### src/rtl/pipe_hazard_ctrl.sv
// Stall/flush sequencer for the 5-stage RV32I pipeline.
// Optional perf counters: define PIPE_HAZARD_CTRL_PERF_EN.
module pipe_hazard_ctrl #(
  parameter int MEM_TIMEOUT = 64,
  parameter int TO_W        = 7
) (
  input  logic       clk,
  input  logic       rst_n,
  input  logic [4:0] id_rs1_addr,
  input  logic [4:0] id_rs2_addr,
  input  logic       id_uses_rs1,
  input  logic       id_uses_rs2,
  input  logic       ex_mem_read,
  input  logic [4:0] ex_rd_addr,
  input  logic       ex_redirect,
  input  logic       mem_req,
  input  logic       dmem_ready,
  output logic       pc_stall,
  output logic       if_id_stall,
  output logic       if_id_flush,
  output logic       id_ex_stall,
  output logic       id_ex_flush,
  output logic       ex_mem_stall,
  output logic       mem_wb_flush,
  output logic       mem_timeout,
  output logic [1:0] ctrl_state
`ifdef PIPE_HAZARD_CTRL_PERF_EN
  ,
  output logic [31:0] perf_stall_cycles,
  output logic [31:0] perf_flush_count
`endif
);

  typedef enum logic [1:0] {
    RUN      = 2'd0,
    MEM_WAIT = 2'd1,
    HALT     = 2'd2
  } state_t;

  state_t          state;
  logic [TO_W-1:0] wait_cnt;
  logic            wait_miss;
  logic            lu;
  logic            freeze;
  logic            rd_hit;
  logic            lu_hit;

  assign wait_miss = mem_req & ~dmem_ready;

  assign lu = ex_mem_read & (ex_rd_addr != 5'd0) &
              ((id_uses_rs1 & (id_rs1_addr == ex_rd_addr)) |
               (id_uses_rs2 & (id_rs2_addr == ex_rd_addr)));

  assign freeze = (state == HALT) | wait_miss;
  assign rd_hit = ex_redirect & ~freeze;
  assign lu_hit = lu & ~ex_redirect & ~freeze;

  // Exclusive terms encode the freeze > redirect > load-use priority.
  always_comb begin
    pc_stall     = 1'b0;
    if_id_stall  = 1'b0;
    if_id_flush  = 1'b0;
    id_ex_stall  = 1'b0;
    id_ex_flush  = 1'b0;
    ex_mem_stall = 1'b0;
    mem_wb_flush = 1'b0;
    if (rst_n) begin
      unique case (1'b1)
        freeze: begin
          pc_stall     = 1'b1;
          if_id_stall  = 1'b1;
          id_ex_stall  = 1'b1;
          ex_mem_stall = 1'b1;
          mem_wb_flush = 1'b1;
        end
        rd_hit: begin
          if_id_flush = 1'b1;
          id_ex_flush = 1'b1;
        end
        lu_hit: begin
          pc_stall    = 1'b1;
          if_id_stall = 1'b1;
          id_ex_flush = 1'b1;
        end
        default: ;
      endcase
    end
  end

  always_ff @(posedge clk or negedge rst_n) begin
    if (!rst_n) begin
      state       <= RUN;
      wait_cnt    <= '0;
      mem_timeout <= 1'b0;
    end else begin
      unique case (state)
        RUN: begin
          if (wait_miss) begin
            state    <= MEM_WAIT;
            wait_cnt <= TO_W'(1);
          end
        end
        MEM_WAIT: begin
          if (dmem_ready || !mem_req) begin
            state    <= RUN;
            wait_cnt <= '0;
          end else if (wait_cnt == TO_W'(MEM_TIMEOUT)) begin
            state       <= HALT;
            mem_timeout <= 1'b1;
          end else if (wait_cnt != '1) begin
            wait_cnt <= wait_cnt + 1'b1;
          end
        end
        HALT: ;
        default: state <= RUN;
      endcase
    end
  end

  assign ctrl_state = state;

`ifdef PIPE_HAZARD_CTRL_PERF_EN
  always_ff @(posedge clk or negedge rst_n) begin
    if (!rst_n) begin
      perf_stall_cycles <= '0;
      perf_flush_count  <= '0;
    end else begin
      if (pc_stall)
        perf_stall_cycles <= perf_stall_cycles + 32'd1;
      if (id_ex_flush)
        perf_flush_count <= perf_flush_count + 32'd1;
    end
  end
`endif

endmodule

### config.mk
export PLATFORM = asap7
export DESIGN_NAME = pipe_hazard_ctrl
export DESIGN_NICKNAME = d
export VERILOG_FILES = /design/src/rtl/pipe_hazard_ctrl.sv
export SDC_FILE = /design/constraint.sdc
export NUM_CORES = 1
export LEC_CHECK = 0
export ABC_AREA = 1
export BUFFER_PORTS_ARGS = -buffer_cell BUFx4_ASAP7_75t_R
export CAP_MARGIN = 30
export CORE_MARGIN = 1
export CORE_UTILIZATION = 52
export CORNER = WC
export DETAILED_ROUTE_END_ITERATION = 16
export PLACE_DENSITY = 0.83
export SETUP_SLACK_MARGIN = 40.0
export SYNTH_ARGS = -nofsm -noshare
export SYNTH_HDL_FRONTEND = slang
export SYNTH_SLANG_ARGS = --single-unit
### constraint.sdc
# times in ps, capacitances in fF
create_clock -name clk -period 470 [get_ports clk]
set_input_delay 94 -clock clk [delete_from_list [all_inputs] [get_ports clk]]
set_output_delay 94 -clock clk [all_outputs]
set_load 2 [all_outputs]
### asap7_excerpts/config.mk
# Some lines of asap7/config.mk
# The design's config.mk overrides what is set with ?=.
export DONT_USE_CELLS          = *x1p*_ASAP7* *xp*_ASAP7*
export DONT_USE_CELLS          += SDF* ICG*
export PLACE_DENSITY ?= 0.60
export MIN_ROUTING_LAYER       ?= M2
export MIN_CLK_ROUTING_LAYER   ?= M4
export MAX_ROUTING_LAYER       ?= M7
### asap7_excerpts/tech.lef
# Some lines of asap7/lef/asap7_tech_1x_201209.lef
LAYER M2
  TYPE ROUTING ;
  DIRECTION HORIZONTAL ;
  WIDTH 0.018 ;
  PITCH 0.045 0.036 ;
END M2
LAYER M3
  TYPE ROUTING ;
  DIRECTION VERTICAL ;
  PITCH 0.036 ;
  WIDTH 0.018 ;
END M3
LAYER M4
  TYPE ROUTING ;
  DIRECTION HORIZONTAL ;
  PITCH 0.048 ;
  WIDTH 0.024 ;
END M4
LAYER M5
  TYPE ROUTING ;
  DIRECTION VERTICAL ;
  PITCH 0.048 ;
  WIDTH 0.024 ;
END M5
LAYER M6
  TYPE ROUTING ;
  DIRECTION HORIZONTAL ;
  PITCH 0.064 ;
  WIDTH 0.032 ;
END M6
LAYER M7
  TYPE ROUTING ;
  DIRECTION VERTICAL ;
  PITCH 0.064 ;
  WIDTH 0.032 ;
  TYPE ROUTING ;
  DIRECTION VERTICAL ;
END M7
# Some lines of asap7/lef/asap7sc7p5t_28_R_1x_220121a.lef
SITE asap7sc7p5t
  CLASS CORE ;
  SIZE 0.054 BY 0.270 ;
END asap7sc7p5t
### asap7_excerpts/setRC.tcl
# Some lines of asap7/setRC.tcl
# kohm/um and fF/um, for estimates until the routed wires are extracted.
set_layer_rc -layer M2 -resistance 4.62311E-02 -capacitance 1.84542E-01
set_layer_rc -layer M3 -resistance 3.63251E-02 -capacitance 1.53955E-01
set_layer_rc -layer M4 -resistance 2.03083E-02 -capacitance 1.89434E-01
set_layer_rc -layer M5 -resistance 1.93005E-02 -capacitance 1.71593E-01
set_layer_rc -layer M6 -resistance 1.18619E-02 -capacitance 1.76146E-01
set_layer_rc -layer M7 -resistance 1.25311E-02 -capacitance 1.47030E-01
set_wire_rc -signal -resistance 3.23151E-02 -capacitance 1.73323E-01
set_wire_rc -clock -resistance 5.13971E-02 -capacitance 1.44549E-01
### asap7_excerpts/cells.lib
/* Parts of the Liberty data used for synthesis and timing (excerpt, values as in the source).
   Cells: for some kinds of gate, the type with the most instances after synthesis of the first run.
   Some cells of the worst setup path after layout of the first run are included. Some of that
   path's arcs have their delay table, in full. Where several tables fit an arc's edges, the slowest
   sets its delay; tables that set no delay on this path are left out. The other tables are samples,
   cut to their first index points. All files have the units and conditions of the first. Other
   cells, attributes and tables are omitted. */
/* asap7/lib/NLDM/asap7sc7p5t_INVBUF_RVT_SS_nldm_220122.lib.gz */
library (asap7sc7p5t_INVBUF_RVT_SS_nldm_211120) {
  delay_model : table_lookup;
  capacitive_load_unit (1,ff);
  leakage_power_unit : "1pW";
  time_unit : "1ps";
  voltage_unit : "1V";
  input_threshold_pct_fall : 50;
  input_threshold_pct_rise : 50;
  nom_temperature : 100;
  nom_voltage : 0.63;
  output_threshold_pct_fall : 50;
  output_threshold_pct_rise : 50;
  slew_lower_threshold_pct_fall : 10;
  slew_lower_threshold_pct_rise : 10;
  slew_upper_threshold_pct_fall : 90;
  slew_upper_threshold_pct_rise : 90;
  operating_conditions (PVT_0P63V_100C) {
    process : 1;
    temperature : 100;
    voltage : 0.63;
  }
  lu_table_template (delay_template_7x7_x1) {
    variable_1 : input_net_transition;
    variable_2 : total_output_net_capacitance;
  }
  cell (BUFx4_ASAP7_75t_R) {
    area : 0.10206;
    pin (Y) {
      direction : output;
      function : "A";
      timing () {
        related_pin : "A";
        timing_sense : positive_unate;
        timing_type : combinational;
        cell_rise (delay_template_7x7_x1) {
          index_1 ("5, 10, 20, 40, 80, 160, 320");
          index_2 ("2.88, 5.76, 11.52, 23.04, 46.08, 92.16, 184.32");
          values ( \
            "33.5128, 39.4729, 49.7849, 68.8996, 106.243, 180.491, 328.688", \
            "35.2431, 41.2353, 51.5408, 70.6716, 108.036, 182.248, 330.449", \
            "38.878, 44.8562, 55.1494, 74.2905, 111.627, 185.888, 334.085", \
            "46.5593, 52.5005, 62.7893, 81.939, 119.336, 193.587, 341.807", \
            "59.8078, 65.8752, 76.1721, 95.2065, 132.663, 206.858, 355.043", \
            "78.3359, 84.8688, 95.4042, 114.652, 151.977, 226.092, 374.238", \
            "103.817, 111.04, 122.401, 141.885, 179.146, 253.25, 400.913" \
          );
        }
      }
    }
    pin (A) {
      direction : input;
      capacitance : 0.511385;
    }
  }
  cell (INVx1_ASAP7_75t_R) {
    area : 0.04374;
    leakage_power () {
      value : 707.158;
    }
    pin (Y) {
      direction : output;
      function : "!A";
    }
    pin (A) {
      direction : input;
      capacitance : 0.578766;
    }
  }
}
/* asap7/lib/NLDM/asap7sc7p5t_OA_RVT_SS_nldm_211120.lib.gz */
library (asap7sc7p5t_OA_RVT_SS_nldm_211120) {
  lu_table_template (delay_template_7x7_x1) {
    variable_1 : input_net_transition;
    variable_2 : total_output_net_capacitance;
  }
  power_lut_template (power_template_7x7_x1) {
    variable_1 : input_transition_time;
    variable_2 : total_output_net_capacitance;
  }
  cell (OAI21x1_ASAP7_75t_R) {
    area : 0.11664;
    leakage_power () {
      value : 1909.21;
    }
    pin (Y) {
      direction : output;
      function : "(!A1 * !A2) + (!B)";
      timing () {
        related_pin : "B";
        timing_sense : negative_unate;
        timing_type : combinational;
        when : "(!A1 * A2)";
        cell_fall (delay_template_7x7_x1) {
          index_1 ("5, 10, 20, 40, 80, 160, 320");
          index_2 ("0.72, 1.44, 2.88, 5.76, 11.52, 23.04, 46.08");
          values ( \
            "11.4153, 14.6976, 21.1678, 33.7366, 58.9104, 109.034, 209.31", \
            "12.956, 16.2643, 22.6897, 35.372, 60.4675, 110.628, 210.918", \
            "16.2831, 19.6217, 26.0018, 38.6751, 63.8983, 114.026, 214.193", \
            "21.2404, 25.5968, 32.918, 45.6785, 70.674, 120.624, 220.797", \
            "27.8851, 33.9448, 43.7124, 59.3138, 84.8061, 134.846, 234.697", \
            "37.1255, 45.199, 58.4517, 79.5789, 112.051, 162.29, 262.003", \
            "50.0386, 60.8046, 78.3693, 106.97, 150.131, 216.462, 319.775" \
          );
        }
      }
      internal_power () {
        related_pin : "B";
        when : "(!A1 * A2)";
        rise_power (power_template_7x7_x1) {
          index_1 ("5, 10, 20");
          index_2 ("0.72, 1.44");
          values ( \
            "0.260313, 0.26357", \
            "0.255686, 0.258936", \
            "0.249446, 0.253824" \
          );
        }
      }
    }
    pin (A1) {
      direction : input;
      capacitance : 1.02824;
    }
    pin (A2) {
      direction : input;
      capacitance : 0.874367;
    }
    pin (B) {
      direction : input;
      capacitance : 1.16756;
    }
  }
}
/* asap7/lib/NLDM/asap7sc7p5t_SEQ_RVT_SS_nldm_220123.lib */
library (asap7sc7p5t_SEQ_RVT_SS_nldm_220123) {
  lu_table_template (delay_template_7x7) {
    variable_1 : input_net_transition;
    variable_2 : total_output_net_capacitance;
  }
  power_lut_template (passive_power_template_7x1) {
    variable_1 : input_transition_time;
  }
  cell (DFFASRHQNx1_ASAP7_75t_R) {
    area : 0.37908;
    leakage_power () {
      value : 4004.39;
    }
    pin (QN) {
      direction : output;
      function : "IQN";
      timing () {
        related_pin : "CLK";
        timing_sense : non_unate;
        timing_type : rising_edge;
        cell_fall (delay_template_7x7) {
          index_1 ("5, 10, 20, 40, 80, 160, 320");
          index_2 ("0.72, 1.44, 2.88, 5.76, 11.52, 23.04, 46.08");
          values ( \
            "80.3453, 89.6984, 103.894, 124.444, 157.11, 215.258, 327.35", \
            "82.1774, 91.5516, 105.75, 126.286, 158.988, 217.08, 329.112", \
            "85.879, 95.2297, 109.433, 129.978, 162.66, 220.817, 332.963", \
            "92.7843, 102.134, 116.347, 136.878, 169.595, 227.733, 339.94", \
            "103.8, 113.186, 127.4, 147.952, 180.674, 238.76, 350.848", \
            "119.48, 128.851, 143.06, 163.615, 196.357, 254.443, 366.515", \
            "141.763, 151.05, 165.217, 185.76, 218.484, 276.574, 388.898" \
          );
        }
      }
    }
    pin (CLK) {
      direction : input;
      capacitance : 0.433982;
      internal_power () {
        when : "(!D * !RESETN * !SETN * !QN)";
        rise_power (passive_power_template_7x1) {
          index_1 ("5, 10, 20");
          values ( \
            "0.212268, 0.210696, 0.208206" \
          );
        }
      }
    }
    pin (D) {
      direction : input;
      capacitance : 0.527811;
    }
    pin (RESETN) {
      direction : input;
      capacitance : 0.704025;
    }
    pin (SETN) {
      direction : input;
      capacitance : 1.02641;
    }
    ff (IQN,IQNN) {
      clear : "!SETN";
      clocked_on : "CLK";
      next_state : "!D";
      preset : "!RESETN";
    }
  }
}
/* asap7/lib/NLDM/asap7sc7p5t_SIMPLE_RVT_SS_nldm_211120.lib.gz */
library (asap7sc7p5t_SIMPLE_RVT_SS_nldm_211120) {
  cell (NAND2x1_ASAP7_75t_R) {
    area : 0.08748;
    leakage_power () {
      value : 1019.9;
    }
    pin (Y) {
      direction : output;
      function : "(!A) + (!B)";
    }
    pin (A) {
      direction : input;
      capacitance : 0.924899;
    }
    pin (B) {
      direction : input;
      capacitance : 0.924444;
    }
  }
  cell (NOR2x1_ASAP7_75t_R) {
    area : 0.08748;
    leakage_power () {
      value : 1352.53;
    }
    pin (Y) {
      direction : output;
      function : "(!A * !B)";
    }
    pin (A) {
      direction : input;
      capacitance : 0.940205;
    }
    pin (B) {
      direction : input;
      capacitance : 0.955654;
    }
  }
}
* Use of the excerpt's cells after synthesis of the first run
** Cells by type
- INVx1 :: number 21, area 0.919 um^2
- NAND2x1 :: number 14, area 1.225 um^2
- OAI21x1 :: number 12, area 1.400 um^2
- DFFASRHQNx1 :: number 10, area 3.791 um^2
- NOR2x1 :: number 8, area 0.700 um^2
- other types (21) :: number 53, area 6.342 um^2
- all cells :: number 118, area 14.376 um^2

* Worst setup path after layout of the first run, arc by arc
With extracted wires. A load is pins plus wire; the timer also models wire resistance, so a delay can differ from the table's value at that load.
** Launch
- Path type :: reg2out
- Clock arrival at the launching flip-flop :: 57.3 ps
** Arcs
- DFFASRHQNx1 :: pins CLK to QN, edge in and out rise to fall, wire delay to the input 0.0 ps, input slew 28.3 ps, fanout 2, output load 2.07 fF, cell delay 104.1 ps
- INVx2 :: pins A to Y, edge in and out fall to rise, wire delay to the input 0.4 ps, input slew 52.5 ps, fanout 2, output load 1.18 fF, cell delay 19.6 ps
- OA21x2 :: pins A2 to Y, edge in and out rise to rise, wire delay to the input 0.1 ps, input slew 22.8 ps, fanout 3, output load 2.64 fF, cell delay 40.0 ps
- NAND2x1 :: pins B to Y, edge in and out rise to fall, wire delay to the input 0.2 ps, input slew 27.7 ps, fanout 1, output load 0.98 fF, cell delay 16.7 ps
- NOR2x1 :: pins B to Y, edge in and out fall to rise, wire delay to the input 0.1 ps, input slew 17.9 ps, fanout 1, output load 1.24 fF, cell delay 19.3 ps
- OAI21x1 :: pins B to Y, edge in and out rise to fall, wire delay to the input 0.1 ps, input slew 25.7 ps, fanout 2, output load 1.92 fF, cell delay 23.5 ps
- NAND2x1 :: pins B to Y, edge in and out fall to rise, wire delay to the input 0.1 ps, input slew 27.8 ps, fanout 2, output load 1.09 fF, cell delay 22.4 ps
- BUFx4 :: pins A to Y, edge in and out rise to rise, wire delay to the input 0.1 ps, input slew 26.6 ps, fanout 1, output load 2.18 fF, cell delay 39.9 ps
** End of the path
- Arrival time :: 344.0 ps
- Data required time :: 376.0 ps
- Path slack :: 32.0 ps

==> metrics.yaml, run 1 <==
status: "completed"
cp-start-kind: "flip-flop"
drt_iter0_markers: 13
gr-usage-all-layers_pct: 6.94
synth_ff_type: "DFFASRHQNx1"
crit_type: "flip-flop to output port"
grt_max_degree: 14
cts_hold_buf: 0
clock_path_buffers: 2
drt_wl_total_um: 277
num_vias: 1111
ys_async_sr_fraction_pct: 100
antenna_cells: 0
cap_viol_max_count: 0
r2r-start: "wait_cnt[1]"
reg2reg_to: "wait_cnt[0]"
die_w_um: 7.26
dieArea_um2: 52.7
fin_setup_tns_ps: 0
clk_latency_ps: 57
synth.area.top_cells: "DFFASRHQNx1 (26%), OAI21x1 (9.7%), NAND2x1 (8.5%)"
grt_pass1_wl_um: 453
final_area_um2: 19.2
post-synth-top-count-cell: "INVx1"
ir_drop_v: 0.00170
num_rows: 19
dp_slack_ps: 44.8
finalWorstSetupSlack_ps: 32.0
powerDensity_nw_per_um2: 2250
synthTopCellsByCount: "INVx1 (21), NAND2x1 (14), OAI21x1 (12), DFFASRHQNx1 (10), NOR2x1 (8)"
fp.dieH_um: 7.26
portBuffers: 32
max_stage_delay_ps: 104
cp_max_fo: 3
slew_viol_final: 0
hold_viol_final: 0
fin_crit_ps: 438
setup_viol: 0
period_share_pct: 93.2
crit_path_top_delay_cell: "DFFASRHQNx1"
final_nets: 186
startpoint: "ctrl_state[0]"
fillerInstances: 151
rsz0062_at_grt: "yes"
postSynthAreaPerCell_um2: 0.122
dpl_cell_area_um2: 18.8
synth_seq_cells: 10
first_global_vias: 1025
grt_overflow: 0
synth_top_cell_by_area: "DFFASRHQNx1"
layout-drive-gt1-share_pct: 39.1
cts_made_buffers: 3
wl_per_cell_um: 1.39
cts_tree: "done"
drcViolationCount: 0
htreeDepth: 1
areaGrowthSynthToFinish_pct: 33.8
ctsRootBufferMaster: "BUFx2"
worstSetupEndpointType: "output port"
cpMostUsedCell: "NAND2x1"
cp_cell_sequence: "INVx2, OA21x2, NAND2x1, NOR2x1, OAI21x1, NAND2x1, BUFx4"
slew_headroom_pct: 66.4
finClkSkew_ps: 3.30
dp_hpwl_um: 243
clk_pin_slew_ps: 28
clock_sinks: 10
gp_congestion: 0.518
netlist_instances: 118
reg2reg_depth: 7
netlist.area_leader.share_pct: 26.4
ys_seq_area_share_pct: 26.4
fmax_mhz: 2280
firstDrtPassIters: 2
rrSetupSlack_ps: 70
initial_core_util_pct: 54.1
ant_nets: 0
core_area_um2: 26.6
synth_cell_types: 26
hold_class: "input pin to async pin"
ioPinCount: 33
crit_end: "pc_stall"
synth-warning-count: 1
vias_per_cell: 5.58
arrival_ps: 344
worst_pin_slew_ps: 108
p_leak_nw: 211
synth_area_um2: 14.4
cp.required_ps: 376
==> timing repair <==
action / 4_1_cts / 5_1_grt
setup buffers: 3 / 0
cloned: 0 / 0
pin swaps: 2 / 0
setup endpoints to repair: 3 / 4
gates resized for setup: 1 / 0
endpoints found under the hold margin: 0 / 0
==> kinds of logic after synthesis <==
kind of cell	share of synthesized area, %
buf+inv	11.9
xor+xnor	5.58
other cells	0.304
simple gates	36.8
flops	26.4
compound gates	19.1
==> per-layer routing <==
| layer | global-route usage, % | vias up | wire, um |
|---|---|---|---|
| M7 | 0 | - | 0 |
| M1 | - | 444 | - |
| M4 | 2.11 | 24 | 25 |
| M2 | 16.0 | 578 | 108 |
| M3 | 13.2 | 65 | 128 |
| M6 | 0 | 0 | 0 |
| M5 | 2.74 | 0 | 14 |
==> worst max-delay path: cells and delay by family (launching register included) <==
kind                   cells  cell delay (ps)
flip-flops                 1              104
buffers and inverters      2               60
AND/OR/NAND/NOR            3               58
AO/OA/AOI/OAI              2               63
==> report_power, final <==
| part | leakage [nW] | switching (mW) | internal [mW] | total (mW) |
|---|---|---|---|---|
| registers | 20.5 | 0.000818 | 0.0130 | 0.0138 |
| logic | 188 | 0.00891 | 0.00898 | 0.0181 |
| clock network | 2.83 | 0.00634 | 0.00510 | 0.0114 |
| total | 211 | 0.0161 | 0.0271 | 0.0434 |
==> registers in the layout (all words and copies together), names as in the netlist <==
name,cells
ctrl_state,2
mem_timeout,1
wait_cnt,7
==> cell type report <==
cell class                 instances  area (um2)  area share [%]
multi-input combinational         76        8.84            45.9
sequential                        10        3.79            19.7
timing repair buffer              37        3.65            19.0
inverter                          25        1.20            6.22
tap                               38        1.11            5.76
tie                               10       0.437            2.27
clock buffer                       3       0.219            1.14
==> placed cells by master, fill, tap and decap left out, types with 3 or more instances in the layout <==
master,n
BUFx4,31
INVx1,21
NAND2x1,14
OAI21x1,12
DFFASRHQNx1,10
TIEHIx1,10
NOR2x1,8
BUFx2,8
NAND3x1,6
XNOR2x2,5
NAND2x2,4
AOI22x1,4
NOR3x1,4
INVx2,3
OR2x2,3
==> stage by stage <==
step                hold slack (ps)  util (%)  cells  power [mW]
floorplan                      65.8         -    127      0.0251
global placement               81.6      70.6    193      0.0317
detailed placement             81.5      70.6    193      0.0320
CTS                            38.8      72.3    199      0.0434
global route                   37.6      72.3    199      0.0446
finish                         38.5      72.3    199      0.0434
==> worst min-delay path by stage <==
stage | endpoint | startpoint | depth (start not counted)
2_1_floorplan | ctrl_state[0] | rst_n | 0
3_3_place_gp | mem_timeout | mem_timeout | 1
3_5_place_dp | mem_timeout | mem_timeout | 1
4_1_cts | wait_cnt[0] | rst_n | 1
5_1_grt | wait_cnt[1] | rst_n | 1
6_report | wait_cnt[1] | rst_n | 1
Note: power is estimated with default switching activity, not from simulation.
==> inputs of run 2 (changes only) <==
--- a/config.mk
+++ b/config.mk
@@ -6,13 +6,13 @@
 export NUM_CORES = 1
 export LEC_CHECK = 0
 export ABC_AREA = 1
-export BUFFER_PORTS_ARGS = -buffer_cell BUFx4_ASAP7_75t_R
 export CAP_MARGIN = 30
 export CORE_MARGIN = 1
-export CORE_UTILIZATION = 52
+export CORE_UTILIZATION = 60
 export CORNER = WC
 export DETAILED_ROUTE_END_ITERATION = 16
-export PLACE_DENSITY = 0.83
+export DONT_BUFFER_PORTS = 1
+export PLACE_DENSITY = 0.81
 export SETUP_SLACK_MARGIN = 40.0
 export SYNTH_ARGS = -nofsm -noshare
 export SYNTH_HDL_FRONTEND = slang
==> run 2 against run 1 <==
  * Clock skew is 2.7 ps higher
  * Maximum frequency is 3.2% higher
  * Worst setup slack better by 14 ps
  * Final area is 17% lower
  * Routed wire length is 13% lower
  * Global-route usage is 0.15 points lower
  * Die area is 9.8% lower
  * Core utilization is 0.48 points lower
  * Sequential cell count stayed put
  * Total power is 0.47% higher
  * Hold slack worse by 8.6 ps
  * Highest routed layer unchanged
  * Critical path type unchanged
  * Critical endpoint is now id_ex_flush
==> metrics.yaml, run 2 (synthesis results as in run 1) <==
max_stage_delay_ps: 101
crit_type: "flip-flop to output port"
clock_sinks: 10
cp_cell_sequence: "INVx2, OA21x2, NAND2x1, NOR2x1, OAI21x1, NAND2x1"
finalWorstSetupSlack_ps: 45.6
areaGrowthSynthToFinish_pct: 11.5
pwr-share-clk_pct: 40.4
portBuffers: 0
fin_crit_ps: 424
clk_pin_slew_ps: 32
final_common_cell: "INVx1"
worst-path-buf-inv: 1
rsz0062_at_grt: "yes"
finClkSkew_ps: 6.02
dieArea_um2: 47.5
gp_congestion: 0.509
critical-path-top-delay-family: "flip-flops"
period_share_pct: 90.3
cap_viol_max_count: 0
regMostFlops: "wait_cnt"
p_int_uw: 28.5
switching_share_pct: 34.2
worstSetupEndpointType: "output port"
core_area_um2: 22.3
slew_viol_final: 0
grt_overflow: 0
num_rows: 17
ioPinCount: 33
worst_pin_slew_ps: 108
layout-drive-gt1-share_pct: 25.6
p_leak_nw: 148
p_comb_share_pct: 28.0
die_w_um: 6.89
layout_common_cells: "INVx1 (21), NAND2x1 (13), OAI21x1 (12)"
slew_headroom_pct: 66.2
fin_setup_tns_ps: 0
hold_viol_final: 0
vias_per_cell: 6.01
arrival_ps: 330
fp.dieH_um: 6.89
fmax_mhz: 2360
post-route-util_pct: 71.8
cts_made_buffers: 3
initial_core_util_pct: 64.4
ant_nets: 0
antenna_cells: 0
firstDrtPassIters: 2
wl_per_cell_um: 1.48
final_nets: 153
seq_power_share_pct: 31.7
dp_slack_ps: 77.5
status: "completed"
dp_hpwl_um: 212
first_global_vias: 944
cp.required_ps: 376
cp_max_fo: 3
num_vias: 980
drcViolationCount: 0
htreeDepth: 1
ir_drop_v: 0.000850
crit_path_top_delay_cell: "DFFASRHQNx1"
setup_viol: 0
clk_latency_ps: 61
cts_tree: "done"
largest_reg_flops: 7
hold_class: "input pin to async pin"
cp-start-kind: "flip-flop"
grt_pass1_wl_um: 402
cpMostUsedCell: "NAND2x1"
drt_iter0_markers: 12
clock_path_buffers: 2
ctsRootBufferMaster: "BUFx2"
switching_power_uw: 14.9
drt_wl_total_um: 241
powerDensity_nw_per_um2: 2720
grt_max_degree: 11
gr-usage-all-layers_pct: 6.79
==> run 2: changes by cell type in the layout (fill, tap and decap cells not counted), sizes merged <==
cell | before | now
BUF | 40 | 8
==> run 2: final timing paths <==
kind	start	endpoint	depth (start not counted)	slack, ps
max in group asynchronous	rst_n	wait_cnt[6]	1	415
setup reg to reg	wait_cnt[5]	wait_cnt[6]	7	75
hold reg to reg	mem_timeout	mem_timeout	1	82
min in group clk	mem_req	wait_cnt[0]	4	74
setup / recovery	ctrl_state[0]	id_ex_flush	6	46
hold / removal	rst_n	wait_cnt[5]	1	30
==> run 2: timing repair <==
| action | 4_1_cts | 5_1_grt |
|---|---|---|
| endpoints found under the hold margin | 10 | 0 |
| endpoints found under the setup margin | 3 | 3 |
| gates resized for setup | 2 | 0 |
| pin swaps | 0 | 3 |
| hold buffers | 1 | 0 |
| setup buffers | 0 | 1 |
==> run 2: layer usage <==
| metal | vias to the layer above | global-route usage (%) | routed length (um) |
|---|---|---|---|
| M4 | 23 | 2.57 | 28 |
| M7 | - | 0 | 0 |
| M2 | 505 | 12.8 | 74 |
| M5 | 0 | 4.99 | 24 |
| M6 | 0 | 0 | 0 |
| M3 | 73 | 13.1 | 114 |
| M1 | 379 | - | - |
==> run 2: worst register-to-register path: stages (launching register included) <==
cell and delay [ps]:
DFFASRHQNx1 136, NAND2x2 42, NOR2x2 25, NAND2x2 29
OAI21x1 44, INVx1 41, NAND2x1 21, AOI22x1 22
==> run 2: layout make-up <==
type                    instances  area [um2]
multi-input cells              76        8.91
flip-flops and latches         10        3.79
repair buffers                  4       0.306
tie cells                      10       0.437
clock buffers                   4       0.394
inverters                      25        1.20
fillers                       116        6.28
well taps                      34       0.991
==> run 2: per-stage QoR <==
| stage | std cells | hold slack, ps | cell area [um2] | total power [mW] |
|---|---|---|---|---|
| after detailed placement | 157 | 66.0 | 15.4 | 0.0257 |
| after CTS | 162 | 29.5 | 15.9 | 0.0436 |
| final | 163 | 29.9 | 16.0 | 0.0436 |
| after floorplan | 127 | 65.8 | 14.8 | 0.0251 |
| after global routing | 163 | 27.4 | 16.0 | 0.0453 |
| after global placement | 157 | 66.0 | 15.4 | 0.0254 |
==> run 2: power groups by stage <==
stage / Sequential, mW / Clock [mW] / Combinational [mW]
5_1_grt: 0.0138 / 0.0186 / 0.0128
3_3_place_gp: 0.0141 / 0 / 0.0113
3_5_place_dp: 0.0141 / 0 / 0.0115
6_report: 0.0138 / 0.0176 / 0.0122
2_1_floorplan: 0.0142 / 0 / 0.0109
4_1_cts: 0.0138 / 0.0177 / 0.0121
